<file path="config.mk">
export PLATFORM = ihp-sg13g2
export DESIGN_NAME = inst_decode_stage
export DESIGN_NICKNAME = d
export VERILOG_FILES = /design/src/rtl/inst_decode_stage_pkg.sv /design/src/rtl/inst_decode_stage_ctrl_decoder.sv /design/src/rtl/inst_decode_stage.sv
export SDC_FILE = /design/constraint.sdc
export NUM_CORES = 1
export LEC_CHECK = 0
export BUFFER_PORTS_ARGS = -buffer_cell sg13g2_buf_2
export CAP_MARGIN = 20
export CORE_MARGIN = 18
export CORE_UTILIZATION = 51
export CTS_CLUSTER_SIZE = 4
export DETAILED_ROUTE_END_ITERATION = 8
export PLACE_DENSITY_LB_ADDON = 0.12
export SYNTH_ARGS = -nofsm -noshare
export SYNTH_HDL_FRONTEND = slang
export SYNTH_SLANG_ARGS = --single-unit
export TNS_END_PERCENT = 20
</file>
<file path="constraint.sdc">
create_clock -name clk -period 2.4 [get_ports clk]
set_input_delay 0.12 -clock clk [delete_from_list [all_inputs] [get_ports clk]]
set_output_delay 0.12 -clock clk [all_outputs]
set_load 0.05 [all_outputs]
</file>
<file path="src/rtl/inst_decode_stage_pkg.sv">
// Shared MIPS decode definitions: opcode/funct encodings, ALU control codes
// and the control bundle produced by the decoder.
package inst_decode_stage_pkg;

  localparam logic [5:0] OP_RTYPE = 6'b000000;
  localparam logic [5:0] OP_LW    = 6'b100011;
  localparam logic [5:0] OP_SW    = 6'b101011;
  localparam logic [5:0] OP_BEQ   = 6'b000100;
  localparam logic [5:0] OP_ADDI  = 6'b001000;
  localparam logic [5:0] OP_J     = 6'b000010;

  localparam logic [5:0] FN_ADD = 6'b100000;
  localparam logic [5:0] FN_SUB = 6'b100010;
  localparam logic [5:0] FN_AND = 6'b100100;
  localparam logic [5:0] FN_OR  = 6'b100101;
  localparam logic [5:0] FN_SLT = 6'b101010;

  typedef enum logic [2:0] {
    ALU_AND = 3'b000,
    ALU_OR  = 3'b001,
    ALU_ADD = 3'b010,
    ALU_SUB = 3'b110,
    ALU_SLT = 3'b111
  } alu_op_e;

  typedef struct packed {
    logic    jump;
    logic    branch;
    logic    alusrc;
    logic    memwrite;
    logic    memtoreg;
    logic    regwrite;
    logic    regdst;
    alu_op_e alucontrol;
    logic    illegal;
  } ctrl_t;

endpackage

</file>
<file path="src/rtl/inst_decode_stage_ctrl_decoder.sv">
// Combinational MIPS main decoder: opcode/funct to control bundle.
// Any undecodable instruction yields illegal=1 with every control low.
module ctrl_decoder
  import inst_decode_stage_pkg::*;
(
  input  logic [5:0] i_op,
  input  logic [5:0] i_funct,
  input  logic       i_nop,
  output ctrl_t      o_ctrl
);

  // NOTE: the default assignment first means every path drives o_ctrl, so no latch is inferred.
  always_comb begin
    o_ctrl = '0;
    if (!i_nop) begin
      case (i_op)
        OP_RTYPE: begin
          o_ctrl.regwrite = 1'b1;
          o_ctrl.regdst   = 1'b1;
          case (i_funct)
            FN_ADD:  o_ctrl.alucontrol = ALU_ADD;
            FN_SUB:  o_ctrl.alucontrol = ALU_SUB;
            FN_AND:  o_ctrl.alucontrol = ALU_AND;
            FN_OR:   o_ctrl.alucontrol = ALU_OR;
            FN_SLT:  o_ctrl.alucontrol = ALU_SLT;
            default: begin
              o_ctrl         = '0;
              o_ctrl.illegal = 1'b1;
            end
          endcase
        end
        OP_LW: begin
          o_ctrl.regwrite   = 1'b1;
          o_ctrl.alusrc     = 1'b1;
          o_ctrl.memtoreg   = 1'b1;
          o_ctrl.alucontrol = ALU_ADD;
        end
        OP_SW: begin
          o_ctrl.alusrc     = 1'b1;
          o_ctrl.memwrite   = 1'b1;
          o_ctrl.alucontrol = ALU_ADD;
        end
        OP_BEQ: begin
          o_ctrl.branch     = 1'b1;
          o_ctrl.alucontrol = ALU_SUB;
        end
        OP_ADDI: begin
          o_ctrl.regwrite   = 1'b1;
          o_ctrl.alusrc     = 1'b1;
          o_ctrl.alucontrol = ALU_ADD;
        end
        OP_J:    o_ctrl.jump    = 1'b1;
        default: o_ctrl.illegal = 1'b1;
      endcase
    end
  end

endmodule

</file>
<file path="src/rtl/inst_decode_stage.sv">
// IF/ID pipeline stage: registers the fetched instruction and PC+4, decodes
// it into registered controls/fields, with stall, flush, sticky illegal flag and counter.
module inst_decode_stage
  import inst_decode_stage_pkg::*;
#(
  parameter int DATA_W = 32,
  parameter int CNT_W  = 32
) (
  input  logic              clk,
  input  logic              clr_n,
  input  logic              fetch_valid,
  input  logic [DATA_W-1:0] inst_in,
  input  logic [DATA_W-1:0] pc4_in,
  input  logic              stall,
  input  logic              flush,
  output logic              id_valid,
  output logic [DATA_W-1:0] id_inst,
  output logic [DATA_W-1:0] id_pc4,
  output logic              jump,
  output logic              branch,
  output logic              alusrc,
  output logic              memwrite,
  output logic              memtoreg,
  output logic              regwrite,
  output logic              regdst,
  output logic [2:0]        alucontrol,
  output logic [4:0]        rs,
  output logic [4:0]        rt,
  output logic [4:0]        rd,
  output logic [DATA_W-1:0] imm_ext,
  output logic [DATA_W-1:0] jump_target,
  output logic              illegal,
  output logic              illegal_seen,
  output logic [CNT_W-1:0]  dec_count
);

  ctrl_t             w_ctrl;
  logic              w_nop;
  logic              w_bubble;

  logic              r_valid;
  logic [DATA_W-1:0] r_inst;
  logic [DATA_W-1:0] r_pc4;
  ctrl_t             r_ctrl;
  logic [DATA_W-1:0] r_imm_ext;
  logic [DATA_W-1:0] r_jump_target;
  logic              r_illegal_seen;
  logic [CNT_W-1:0]  r_dec_count;

  assign w_nop = (inst_in == '0);

  ctrl_decoder u_ctrl_decoder (
    .i_op    (inst_in[31:26]),
    .i_funct (inst_in[5:0]),
    .i_nop   (w_nop),
    .o_ctrl  (w_ctrl)
  );

  // Flush always bubbles; an unstalled cycle without a fetch bubbles as well.
  assign w_bubble = flush || (!stall && !fetch_valid);

  // NOTE: state registers use non-blocking assignments so every flop samples pre-edge values.
  always_ff @(posedge clk or negedge clr_n) begin
    if (!clr_n) begin
      r_valid        <= 1'b0;
      r_inst         <= '0;
      r_pc4          <= '0;
      r_ctrl         <= '0;
      r_imm_ext      <= '0;
      r_jump_target  <= '0;
      r_illegal_seen <= 1'b0;
      r_dec_count    <= '0;
    end else if (w_bubble) begin
      r_valid       <= 1'b0;
      r_inst        <= '0;
      r_pc4         <= '0;
      r_ctrl        <= '0;
      r_imm_ext     <= '0;
      r_jump_target <= '0;
    end else if (!stall) begin
      r_valid        <= 1'b1;
      r_inst         <= inst_in;
      r_pc4          <= pc4_in;
      r_ctrl         <= w_ctrl;
      r_imm_ext      <= {{(DATA_W-16){inst_in[15]}}, inst_in[15:0]};
      r_jump_target  <= {pc4_in[DATA_W-1 -: 4], inst_in[25:0], 2'b00};
      r_illegal_seen <= r_illegal_seen | w_ctrl.illegal;
      r_dec_count    <= r_dec_count + CNT_W'(1);
    end
  end

  assign id_valid     = r_valid;
  assign id_inst      = r_inst;
  assign id_pc4       = r_pc4;
  assign jump         = r_ctrl.jump;
  assign branch       = r_ctrl.branch;
  assign alusrc       = r_ctrl.alusrc;
  assign memwrite     = r_ctrl.memwrite;
  assign memtoreg     = r_ctrl.memtoreg;
  assign regwrite     = r_ctrl.regwrite;
  assign regdst       = r_ctrl.regdst;
  assign alucontrol   = r_ctrl.alucontrol;
  assign illegal      = r_ctrl.illegal;
  assign rs           = r_inst[25:21];
  assign rt           = r_inst[20:16];
  assign rd           = r_inst[15:11];
  assign imm_ext      = r_imm_ext;
  assign jump_target  = r_jump_target;
  assign illegal_seen = r_illegal_seen;
  assign dec_count    = r_dec_count;

endmodule

</file>
# [Word-level counts from Yosys, hierarchy flattened]
# Index checks and enable logic that the tools add are counted.
[classes] eq_ne=11 reduce_logical=11 bitwise_logic=3 n_addsub=1 mux=25
[ops] op="$mux W32" n=8
[ops] op="$eq A6 B6 Y1 const B" n=7
[ops] op="$mux W11" n=3
[ops] op="$add A32 B1 Y32 const B" n=1
[ops] op="$logic_not A32 Y1" n=1
[ops] op="$pmux W1 S2" n=7
[ops] op="$pmux W3 S4" n=1
[ops] op="$reduce_or A5 Y1" n=2
[ops] op="$pmux W3 S3" n=1
[ops] op="$eq A6 B2 Y1 const B" n=1
[ops] op="$eq A6 B3 Y1 const B" n=1
[ops] op="$eq A6 B4 Y1 const B" n=1
[ops] op="$logic_not A6 Y1" n=1
[ops] op="$mux W1" n=4
[ops] op="$reduce_or A3 Y1" n=1
[ops] op="$logic_not A1 Y1" n=2
[ops] op="$mux W2" n=1
[ops] op="$ne A2 B1 Y1 const B" n=1
[ops] op="$not A1 Y1" n=2
[ops] op="$reduce_and A2 Y1" n=1
[ops] op="$reduce_or A2 Y1" n=1
[ops] op="$logic_and A1 B1 Y1" n=1
[ops] op="$logic_or A1 B1 Y1" n=1
[ops] op="$or A1 B1 Y1" n=1
[word_totals] output_inout_bits=188 register_bits=173 word_cells=67

# [Longest topological paths before layout]
# Gate-level depths: netlist (run 1).
[depth] depth_word=7 depth_mapped=7 ltp_nobuf=5

# [Hierarchy]
# Synthesis (run 1) repeated with hierarchy kept, for this count alone.
[hier_totals] hier_cells=521 hier_area_um2=9078.2
[by_module_without_submodules] mod="inst_decode_stage" seq_area_each_um2=5339.8 cells_per_inst=473 area_each_um2=8588.3 instances=1
[by_module_without_submodules] mod="ctrl_decoder" seq_area_each_um2=0.0 cells_per_inst=48 area_each_um2=489.9 instances=1

# [Worst setup path after synthesis (run 1)]
# OpenSTA, ideal clock, no wires.
[synth_timing] kind="register to register" startpoint="register r_dec_count[8], in the netlist dec_count[8]" endpoint="register r_dec_count[30], in the netlist dec_count[30]" required_time_ps=2271 n_path_buf=1 path_slack_ps=1017 path_stages_with_launch=7 arrival_time_ps=1254 cell_sequence="dfrbpq_1 -> nand2_1 -> nor3_1 -> nand3_1 -> buf_4 -> nor4_1 -> xor2_1"
[synth_between] elab_chain_len=1
[synth_lines] element="start, declared" line_no="inst_decode_stage.sv:48" source="logic [CNT_W-1:0] r_dec_count;"
[synth_lines] element="start signal, assigned" line_no="inst_decode_stage.sv:88" source="r_dec_count <= r_dec_count + CNT_W'(1);"
[synth_lines] element="$add A32 B1 Y32" line_no="inst_decode_stage.sv:88"
# No other way between the ends.
# A chain may end at the register's enable or synchronous reset.

# [Final worst setup path (run 1)]
[layout_timing] startpoint="input flush" endpoint="register r_dec_count[30], in the netlist dec_count[30]"
[layout_between] elab_chain_len=3
[layout_lines] element="start, declared" line_no="inst_decode_stage.sv:15" source="input logic flush,"
[layout_lines] element="$logic_or A1 B1 Y1" line_no="inst_decode_stage.sv:60" source="assign w_bubble = flush || (!stall && !fetch_valid);"
[layout_lines] element="$not A1 Y1 (no source line)"
[layout_lines] element="$reduce_and A2 Y1 (no source line)"
# No other way between the ends.

==> results of run 1 <==
==> cells in the mapped netlist <==
library cell and count:
dfrbpq_1 109, buf_4 1, xor2_1 14, nand4_1 9
nor4_2 1, nor2b_1 3, xnor2_1 19, and3_1 2
tielo 1, inv_1 76, a21oi_1 2, nor3_1 8
o21ai_1 4, nand2b_2 1, nand2b_1 3, buf_1 99
or2_1 3, a22oi_1 66, or2_2 1, nor3_2 4
a21o_1 4, buf_8 1, nand2_1 28, nand3_1 17
nor4_1 15, and2_1 5, nor2_1 12
==> worst max-delay path, delay by kind of cell <==
kind	cells	cell delay, ns
xor+xnor	1	0.14
buf+inv	3	0.65
simple gates	4	1.04
==> flip-flops by register name (all words and copies together), names as in the netlist, 3 cells and up <==
register	count
id_pc4	31
alucontrol	3
id_inst	32
dec_count	32
==> layout make-up <==
cell class                 count  area, um2  share of cell area [%]
timing repair buffer         359       3630                    29.8
multi-input combinational    221       2350                    19.3
clock inverter                 3       16.3                   0.134
inverter                      76        414                    3.41
sequential                   109       5340                    44.0
tie                            2       14.5                   0.119
clock buffer                  17        392                    3.23
==> routing by layer <==
layer   GRT usage [%]  wire [um]
Metal5              0          0
Metal4          0.227        717
Metal3           15.2       9390
Metal2           27.2      11700
==> how the worst max path moves through the flow <==
stage / to / slack [ns] / start / cells after the start
floorplan: dec_count[30] / 1.02 / dec_count[8] / 6
global placement: dec_count[30] / 0.77 / flush / 7
detailed placement: dec_count[30] / 0.69 / flush / 7
CTS: dec_count[30] / 0.65 / flush / 8
global route: dec_count[29] / 0.53 / flush / 8
finish: dec_count[30] / 0.65 / flush / 8
==> cell families (layout without fill, tap and decap cells) <==
| family | count (synthesis) | in the layout | synth area share, % |
|---|---|---|---|
| and+or+nand+nor | 112 | 112 | 11.8 |
| other | 1 | 2 | 0.0819 |
| buffers and inverters | 177 | 455 | 13.2 |
| DFF | 109 | 109 | 60.3 |
| xor gates and xnor gates | 33 | 33 | 5.41 |
| AOI/OAI and AO/OA | 76 | 76 | 9.27 |
==> power by group through the flow <==
stage | clock, mW | sequential (mW) | combinational, mW
floorplan | 0 | 2.75 | 0.176
global placement | 0 | 2.61 | 0.494
detailed placement | 0 | 2.62 | 0.494
CTS | 0.946 | 2.59 | 0.554
global route | 1.01 | 2.60 | 0.589
finish | 0.919 | 2.59 | 0.557
==> stage by stage <==
step / std cells / util, % / cell area (um2) / total power [mW] / worst slack [ns]
after global routing: 787 / 71.9 / 12100 / 4.20 / 0.528
after CTS: 786 / 71.8 / 12100 / 4.09 / 0.650
after floorplan: 509 / - / 8870 / 2.92 / 1.02
after global placement: 706 / 63.6 / 10700 / 3.11 / 0.773
after detailed placement: 706 / 63.6 / 10700 / 3.11 / 0.691
final: 787 / 71.9 / 12100 / 4.07 / 0.649
==> flow_summary.yaml, run 1 <==
placement:
  place.gp.congestion: 0.575
  port-buffer-count: 254
  hpwl_mm: 16.5
critical_path:
  cp_cell_sequence: "dlygate4sd3_1 > buf_2 > nand2b_2 > nor4_2 > nand3_1 > buf_2 > nor4_1 > xor2_1"
  critPathMostFrequentCell: "buf_2"
  r2r-end: "dec_count[30]"
  crit_fanout: 8
  startpoint_type: "primary input"
  max_stage_delay_ns: 0.38
  r2r_start: "dec_count[3]"
  r2r_slack_ns: 0.70
  crit_slowest_cell: "nand3_1"
  critical_path_arrival_ns: 1.96
  critical_path_class: "primary input to register"
  worstSetupEndpointType: "register"
  crit_required_ns: 2.61
  r2r_cells: 6
finish:
  nets: 855
  antenna_cells: 0
  layout_commonest_cell: "buf_2"
  layout_common_cells: "buf_2 (257), dfrbpq_1 (109), inv_1 (79), a22oi_1 (66), dlygate4sd3_1 (61)"
  drive_above_1_share_pct: 35.7
  area_delta_synth_final_pct: 37.1
  fillers: 759
sta:
  setup_viol_count_final: 0
  holdWs_ns: 0.0206
  min_period_ns: 1.75
  slew_violations: 0
  grt_setup_unrepaired: "false"
  clock.fmax_mhz: 571
  drv_fanout: 1
  slew_headroom_pct: 83.7
  fin_skew_ns: 0.00330
  tns_ns: 0
  worst_pin_slew_ns: 0.408
  period_share_pct: 73.0
  finalHoldViolations: 0
clock_network:
  cts_tree: "done"
  cts.sinks: 109
  holdBufCountCts: 60
  clock-root-buffer: "buf_4"
  htreeDepth: 4
  clkTransAtPathRegs_ns: 0.04
  cts_resized: 0
  numCtsBuffers: 17
  clock_path_buffers: 2
  cts_setup_buffers: 0
  clk_latency_ns: 0.33
floorplanning:
  row_count: 34
  die_area_mm2: 0.0282
  die_w_um: 168
  ios: 257
  die_y_um: 168
  fp.coreArea_mm2: 0.0169
  start_util_pct: 52.4
  tap_cells: 0
power:
  pwr-share-comb_pct: 13.7
  powerDensity_mw_per_mm2: 335
  max-vdd-ir-drop_uv: 4020
  p_leak_nw: 396
  power.internal_mw: 3.24
  seqPwrFrac_pct: 63.7
  pwr-share-clk_pct: 22.6
  p_switching_mw: 0.829
  swShare_pct: 20.4
yosys:
  netlist_area_mm2: 0.00886
  synth.area.top_cells: "dfrbpq_1 (60%), buf_1 (8.1%), a22oi_1 (8.1%)"
  ys_seq_area_share_pct: 60.3
  yosys_warnings: 1
  postSynthAreaPerCell_um2: 17.4
  ys_ff_latch: 109
  yosys.area.top_type: "dfrbpq_1"
  yosysTopAreaCellShare_pct: 60.3
  syn-instance-count: 508
  ys_types: 27
min_path:
  hold_end: "id_inst[2]"
  min_path_cells: 3
  hp-start: "inst_in[2]"
  hold_class: "primary input to register"
global_route:
  grt_max_degree: 17
  grt_pass1_wl_mm: 32.7
  grt_antenna_before_repair: 0
  grt_pass1_vias: 4416
  track_usage_pct: 10.3
  grt-ovfl-total: 0
drt:
  routed_wirelength_mm: 21.8
  vias: 4369
  routed_via_density: 5.55
  wl_per_cell_um: 27.7
  first_pass_iters: 5
  drt_iter0_markers: 325
  drc_errors: 0
  drtAntennaViolNets: 0
flow_run:
  drv_cap: 0
status:
  violations: "fanout limit"
  status: "finished, violations left"
(Power assumes the default switching activity.)
==> run 2: changes to the inputs <==
--- a/config.mk
+++ b/config.mk
@@ -5,10 +5,11 @@
 export SDC_FILE = /design/constraint.sdc
 export NUM_CORES = 1
 export LEC_CHECK = 0
+export ABC_AREA = 1
 export BUFFER_PORTS_ARGS = -buffer_cell sg13g2_buf_2
 export CAP_MARGIN = 20
 export CORE_MARGIN = 18
-export CORE_UTILIZATION = 51
+export CORE_UTILIZATION = 43
 export CTS_CLUSTER_SIZE = 4
 export DETAILED_ROUTE_END_ITERATION = 8
 export PLACE_DENSITY_LB_ADDON = 0.12
==> constraint.sdc (replaced) <==
create_clock -name clk -period 1.58 [get_ports clk]
set_input_delay 0.079 -clock clk [delete_from_list [all_inputs] [get_ports clk]]
set_output_delay 0.079 -clock clk [all_outputs]
set_load 0.05 [all_outputs]
==> run 2 against run 1 <==
Net effect:
- largest power group unchanged
- via count is 2.5% higher
- critical path depth up 1
- non-clock buffer count increased by 1
- first-iteration DRC count down 45%
- the flow still finishes with violations (fanout limit)
- die area up 16%
- utilization is 10 points lower
- combinational power grew 52%
- power up 74%
==> flow_summary.yaml, run 2 <==
drt:
  drt_iter0_markers: 180
  routed_wirelength_mm: 22.8
  first_pass_iters: 4
  wl_per_cell_um: 26.4
  routed_via_density: 5.20
  drtAntennaViolNets: 0
  vias: 4480
  drc_errors: 0
clock_network:
  clock-root-buffer: "buf_8"
  clkTransAtPathRegs_ns: 0.03
  numCtsBuffers: 17
  htreeDepth: 4
  cts_setup_buffers: 0
  holdBufCountCts: 61
  cts.sinks: 109
  clock_path_buffers: 2
  clk_latency_ns: 0.29
  cts_resized: 0
  cts_tree: "done"
floorplanning:
  start_util_pct: 43.5
  die_area_mm2: 0.0327
  row_count: 38
  fp.coreArea_mm2: 0.0208
  die_w_um: 181
  die_y_um: 181
  ios: 257
  tap_cells: 0
critical_path:
  critical_path_class: "register to register"
  crit_slowest_cell: "dfrbpq_1"
  worstSetupEndpointType: "register"
  critical_path_arrival_ns: 1.51
  critPathMostFrequentCell: "nand2_1"
  r2r_slack_ns: 0.24
  r2r-end: "dec_count[26]"
  crit_required_ns: 1.75
  crit_fanout: 4
  startpoint_type: "register"
  cp_cell_sequence: "nand2_1 > nor2_1 > nand2_1 > nor2_1 > nand3_1 > buf_1 > nor2b_2 > nand2_1 > xnor2_1"
  r2r_cells: 9
  critPathBufInv: 1
  max_stage_delay_ns: 0.21
  r2r_start: "dec_count[7]"
  cp_top_family: "simple AND/OR/NAND/NOR gates"
global_route:
  grt_max_degree: 17
  grt_antenna_before_repair: 0
  grt_pass1_vias: 4709
  grt_pass1_wl_mm: 34.1
  track_usage_pct: 9.17
  grt-ovfl-total: 0
power:
  p_leak_nw: 597
  powerDensity_mw_per_mm2: 555
  p_total_mw: 7.09
  max-vdd-ir-drop_uv: 6540
finish:
  drive_above_1_share_pct: 33.0
  nets: 929
  area_delta_synth_final_pct: 41.4
  fin_cells: 861
  layout_commonest_cell: "buf_2"
  layout_common_cells: "buf_2 (258), dfrbpq_1 (109), nand2_1 (104), inv_1 (88), o21ai_1 (71)"
  antenna_cells: 0
yosys:
  yosys.area.top_type: "dfrbpq_1"
  ys_ff_latch: 109
  synth.area.top_cells: "dfrbpq_1 (59%), nand2_1 (8.4%), buf_1 (7.6%)"
  ys_types: 25
  yosys_warnings: 1
  postSynthAreaPerCell_um2: 15.7
  syn-instance-count: 575
  netlist_area_mm2: 0.00903
  synth_commonest_cells: "dfrbpq_1 (109), nand2_1 (104), buf_1 (94), inv_1 (85), o21ai_1 (71)"
  ys_dominant_reg_cell: "dfrbpq_1"
  ys_seq_area_share_pct: 59.1
  synth.most_common_cell: "dfrbpq_1"
  yosysTopAreaCellShare_pct: 59.1
sta:
  min_period_ns: 1.34
  worst_pin_slew_ns: 0.283
  drv_fanout: 1
  holdWs_ns: 0.0202
  clock.fmax_mhz: 747
  fin_skew_ns: 0.00127
  period_share_pct: 84.8
  finalHoldViolations: 0
  slew_headroom_pct: 88.7
  grt_setup_unrepaired: "false"
  setup_viol_count_final: 0
  tns_ns: 0
  slew_violations: 0
status:
  violations: "fanout limit"
  status: "finished, violations left"
placement:
  place.gp.congestion: 0.618
  hpwl_mm: 17.8
  placedCellCount: 780
  port-buffer-count: 254
flow_run:
  drv_cap: 0
min_path:
  hold_class: "primary input to asynchronous set/reset pin"
-- run 2: final cells by class --
| cell class | count | area, um2 |
|---|---|---|
| repair buffers | 360 | 3660 |
| flip-flops and latches | 109 | 5340 |
| inverters | 86 | 470 |
| tie cells | 2 | 14.5 |
| clock buffers | 17 | 749 |
| multi-input cells | 284 | 2520 |
| fillers | 1085 | 7980 |
| clock inverters | 3 | 16.3 |
-- run 2: worst max path at each step --
stage | start | end | slack [ns] | depth (start not counted)
CTS | dec_count[7] | dec_count[26] | 0.23 | 9
detailed placement | flush | dec_count[12] | 0.23 | 8
global placement | flush | dec_count[12] | 0.25 | 8
finish | dec_count[7] | dec_count[26] | 0.24 | 9
floorplan | dec_count[7] | dec_count[31] | 0.22 | 9
global route | dec_count[7] | dec_count[26] | 0.06 | 9
-- run 2: per-layer routing --
| metal | vias up | part of all wire [%] | global-route usage [%] | wire (um) |
|---|---|---|---|---|
| Metal5 | - | 0.018 | 0 | 4 |
| Metal4 | 4 | 2.6 | 0.0137 | 596 |
| Metal1 | 2377 | - | - | - |
| Metal3 | 72 | 43 | 14.0 | 9810 |
| Metal2 | 2027 | 54 | 23.9 | 12400 |
-- run 2: logic make-up after synthesis --
| family | share of synthesized area [%] |
|---|---|
| simple gates | 15.7 |
| compound gates | 9.32 |
| buf+inv | 12.9 |
| flops | 59.1 |
| xor+xnor | 2.89 |
| other cells | 0.0804 |
-- run 2: where the power goes --
group | internal [mW] | switching [mW] | total [mW]
Clock | 1.52 | 0.757 | 2.28
Sequential | 3.89 | 0.0786 | 3.96
Combinational | 0.294 | 0.555 | 0.849
-- run 2: per-stage QoR --
| step | setup slack (ns) | utilization [%] | cell area (um2) |
|---|---|---|---|
| global placement | 0.248 | 53.0 | 11000 |
| global route | 0.0560 | 61.5 | 12800 |
| detailed placement | 0.226 | 53.0 | 11000 |
| floorplan | 0.218 | - | 9040 |
| CTS | 0.226 | 61.5 | 12800 |
| finish | 0.241 | 61.5 | 12800 |
==> run 3: changes to the inputs <==
--- a/config.mk
+++ b/config.mk
@@ -9,7 +9,7 @@
 export BUFFER_PORTS_ARGS = -buffer_cell sg13g2_buf_2
 export CAP_MARGIN = 20
 export CORE_MARGIN = 18
-export CORE_UTILIZATION = 43
+export CORE_UTILIZATION = 48
 export CTS_CLUSTER_SIZE = 4
 export DETAILED_ROUTE_END_ITERATION = 8
 export PLACE_DENSITY_LB_ADDON = 0.12
==> constraint.sdc (replaced) <==
create_clock -name clk -period 1.25 [get_ports clk]
set_input_delay 0.0625 -clock clk [delete_from_list [all_inputs] [get_ports clk]]
set_output_delay 0.0625 -clock clk [all_outputs]
set_load 0.05 [all_outputs]
==> run 3 against run 2 <==
Net effect:
- the run still ends with fanout limit unresolved
- non-clock buffer count is 28 higher
- sequential share of layout area down 0.14 points
- largest cell class unchanged
- global-route usage rose by 0.78 points
- final cell count is 4.6% higher
- largest power group unchanged
- critical endpoint unchanged
- combinational power rose by 31%
- clock skew is 0.0068 ns higher
- critical path type unchanged
==> flow_summary.yaml, run 3 (synthesis gave the netlist of run 2 again) <==
drt:
  drc_errors: 0
  routed_wirelength_mm: 22.8
  wl_per_cell_um: 25.3
  drt_iter0_markers: 219
  metal2_length_mm: 13.1
  vias: 4635
  metal4_length_um: 655
  routed_via_density: 5.14
  drtAntennaViolNets: 0
  wl_metal3_mm: 9.06
  first_pass_iters: 6
critical_path:
  cp_top_family: "simple AND/OR/NAND/NOR gates"
  crit_slowest_cell: "dfrbpq_2"
  critical_path_class: "register to register"
  crit_fanout: 4
  critical_path_arrival_ns: 1.43
  critPathBufInv: 1
  critPathMostFrequentCell: "nand2_1"
  worstSetupEndpointType: "register"
  startpoint_type: "register"
  r2r_start: "dec_count[12]"
  crit_required_ns: 1.47
  max_stage_delay_ns: 0.20
  crit_path_start: "dec_count[12]"
  cp_cell_sequence: "nand2_1 > nor2_1 > nand2_2 > nor2_2 > nand3_1 > buf_2 > nor2b_2 > nand2_1 > xnor2_1"
sta:
  slew_headroom_pct: 90.2
  period_share_pct: 96.7
  finalHoldViolations: 0
  holdWs_ns: 0.0693
  clock.fmax_mhz: 828
  drv_fanout: 1
  fin_skew_ns: 0.00803
  tns_ns: 0
  grt_setup_unrepaired: "true"
  worst_pin_slew_ns: 0.245
  min_period_ns: 1.21
  setup_viol_count_final: 0
  slew_violations: 0
global_route:
  grt_antenna_before_repair: 0
  track_usage_pct: 9.95
  grt-ovfl-total: 0
  grt_pass1_wl_mm: 34.2
  grt_max_degree: 17
  grt_pass1_vias: 4711
floorplanning:
  row_count: 36
  fp.coreArea_mm2: 0.0186
  die_y_um: 173
  start_util_pct: 48.5
  tap_cells: 0
  die_w_um: 173
  die_area_mm2: 0.0300
  ios: 257
clock_network:
  clock-root-buffer: "buf_4"
  clkTransAtPathRegs_ns: 0.04
  cts.sinks: 109
  clk_latency_ns: 0.34
  cts_tree: "done"
  numCtsBuffers: 17
  clock_path_buffers: 2
  htreeDepth: 4
placement:
  hpwl_mm: 17.5
  port-buffer-count: 254
  placed_area_mm2: 0.0112
  place.gp.congestion: 0.587
  placedCellCount: 788
finish:
  layout_commonest_cell: "buf_2"
  layout_common_cells: "buf_2 (259), nand2_1 (100), inv_1 (88), dfrbpq_1 (88), o21ai_1 (71)"
  area_delta_synth_final_pct: 42.9
  fin_cells: 901
  fillers: 892
  nets: 957
  drive_above_1_share_pct: 35.6
  fin_area_mm2: 0.0129
  antenna_cells: 0
min_path:
  hold_class: "primary input to register"
  hp-start: "fetch_valid"
power:
  p_total_mw: 8.03
  p_leak_nw: 457
  max-vdd-ir-drop_uv: 11900
  powerDensity_mw_per_mm2: 623
flow_run:
  drv_cap: 0
status:
  violations: "fanout limit"
  status: "finished, violations left"
==> run 3: cell types whose count changed in the layout (fill, tap and decap cells not counted), sizes merged <==
cell / before / now
buf: 316 / 350
dlygate4sd3: 61 / 67
==> run 3: worst paths after layout <==
check | endpoint | slack (ns) | cells past startpoint
setup / recovery | dec_count[26] | 0.04 | 9
hold / removal | memwrite | 0.07 | 5
setup reg to reg | dec_count[26] | 0.04 | 9
hold reg to reg | id_inst[26] | 0.29 | 2
max in group asynchronous | id_pc4[9] | 0.44 | 4
min in group asynchronous | dec_count[31] | 0.34 | 2
==> run 3: routing by layer <==
metal / GRT usage [%] / share of wire [%] / up-vias
Metal5: 0 / 0.035 / -
Metal4: 0.105 / 2.9 / 2
Metal3: 14.1 / 40 / 102
Metal2: 27.2 / 57 / 2089
Metal1: - / - / 2442
==> run 3: worst register-to-register path, delay by kind of cell (launching register included) <==
kind / cells / stage delay [ns]
and+or+nand+nor: 7 / 0.67
xor gates and xnor gates: 1 / 0.11
buffers and inverters: 1 / 0.12
DFF: 1 / 0.20
==> run 3: what timing repair did <==
| item | 4_1_cts | 5_1_grt |
|---|---|---|
| endpoints found under the setup margin | 0 | 12 |
| endpoints found under the hold margin | 72 | 0 |
| hold buffers | 67 | 0 |
| resized for setup | 0 | 5 |
| setup buffers | 0 | 14 |
==> run 3: area by class of cell <==
cell class                      count  area (um2)  area share [%]
Sequential cell                   109        5380            41.7
Timing Repair Buffer              388        4000            31.0
Multi-Input combinational cell    284        2550            19.8
Clock buffer                       29         479            3.71
Inverter                           86         470            3.64
Clock inverter                      3        16.3           0.127
Tie cell                            2        14.5           0.112
==> run 3: through the flow <==
stage,worst slack (ns),util (%)
final,0.0417,69.3
after global routing,-0.103,69.3
after CTS,0.00306,68.7
after detailed placement,-0.0735,60.1
after global placement,-0.0343,60.1
after floorplan,0.00222,-
==> run 3: report_power, final <==
group	internal (mW)	total, mW	switching [mW]
sequential	4.92	5.01	0.0943
combinational	0.395	1.11	0.715
clock	1.08	1.91	0.830
total	6.39	8.03	1.64
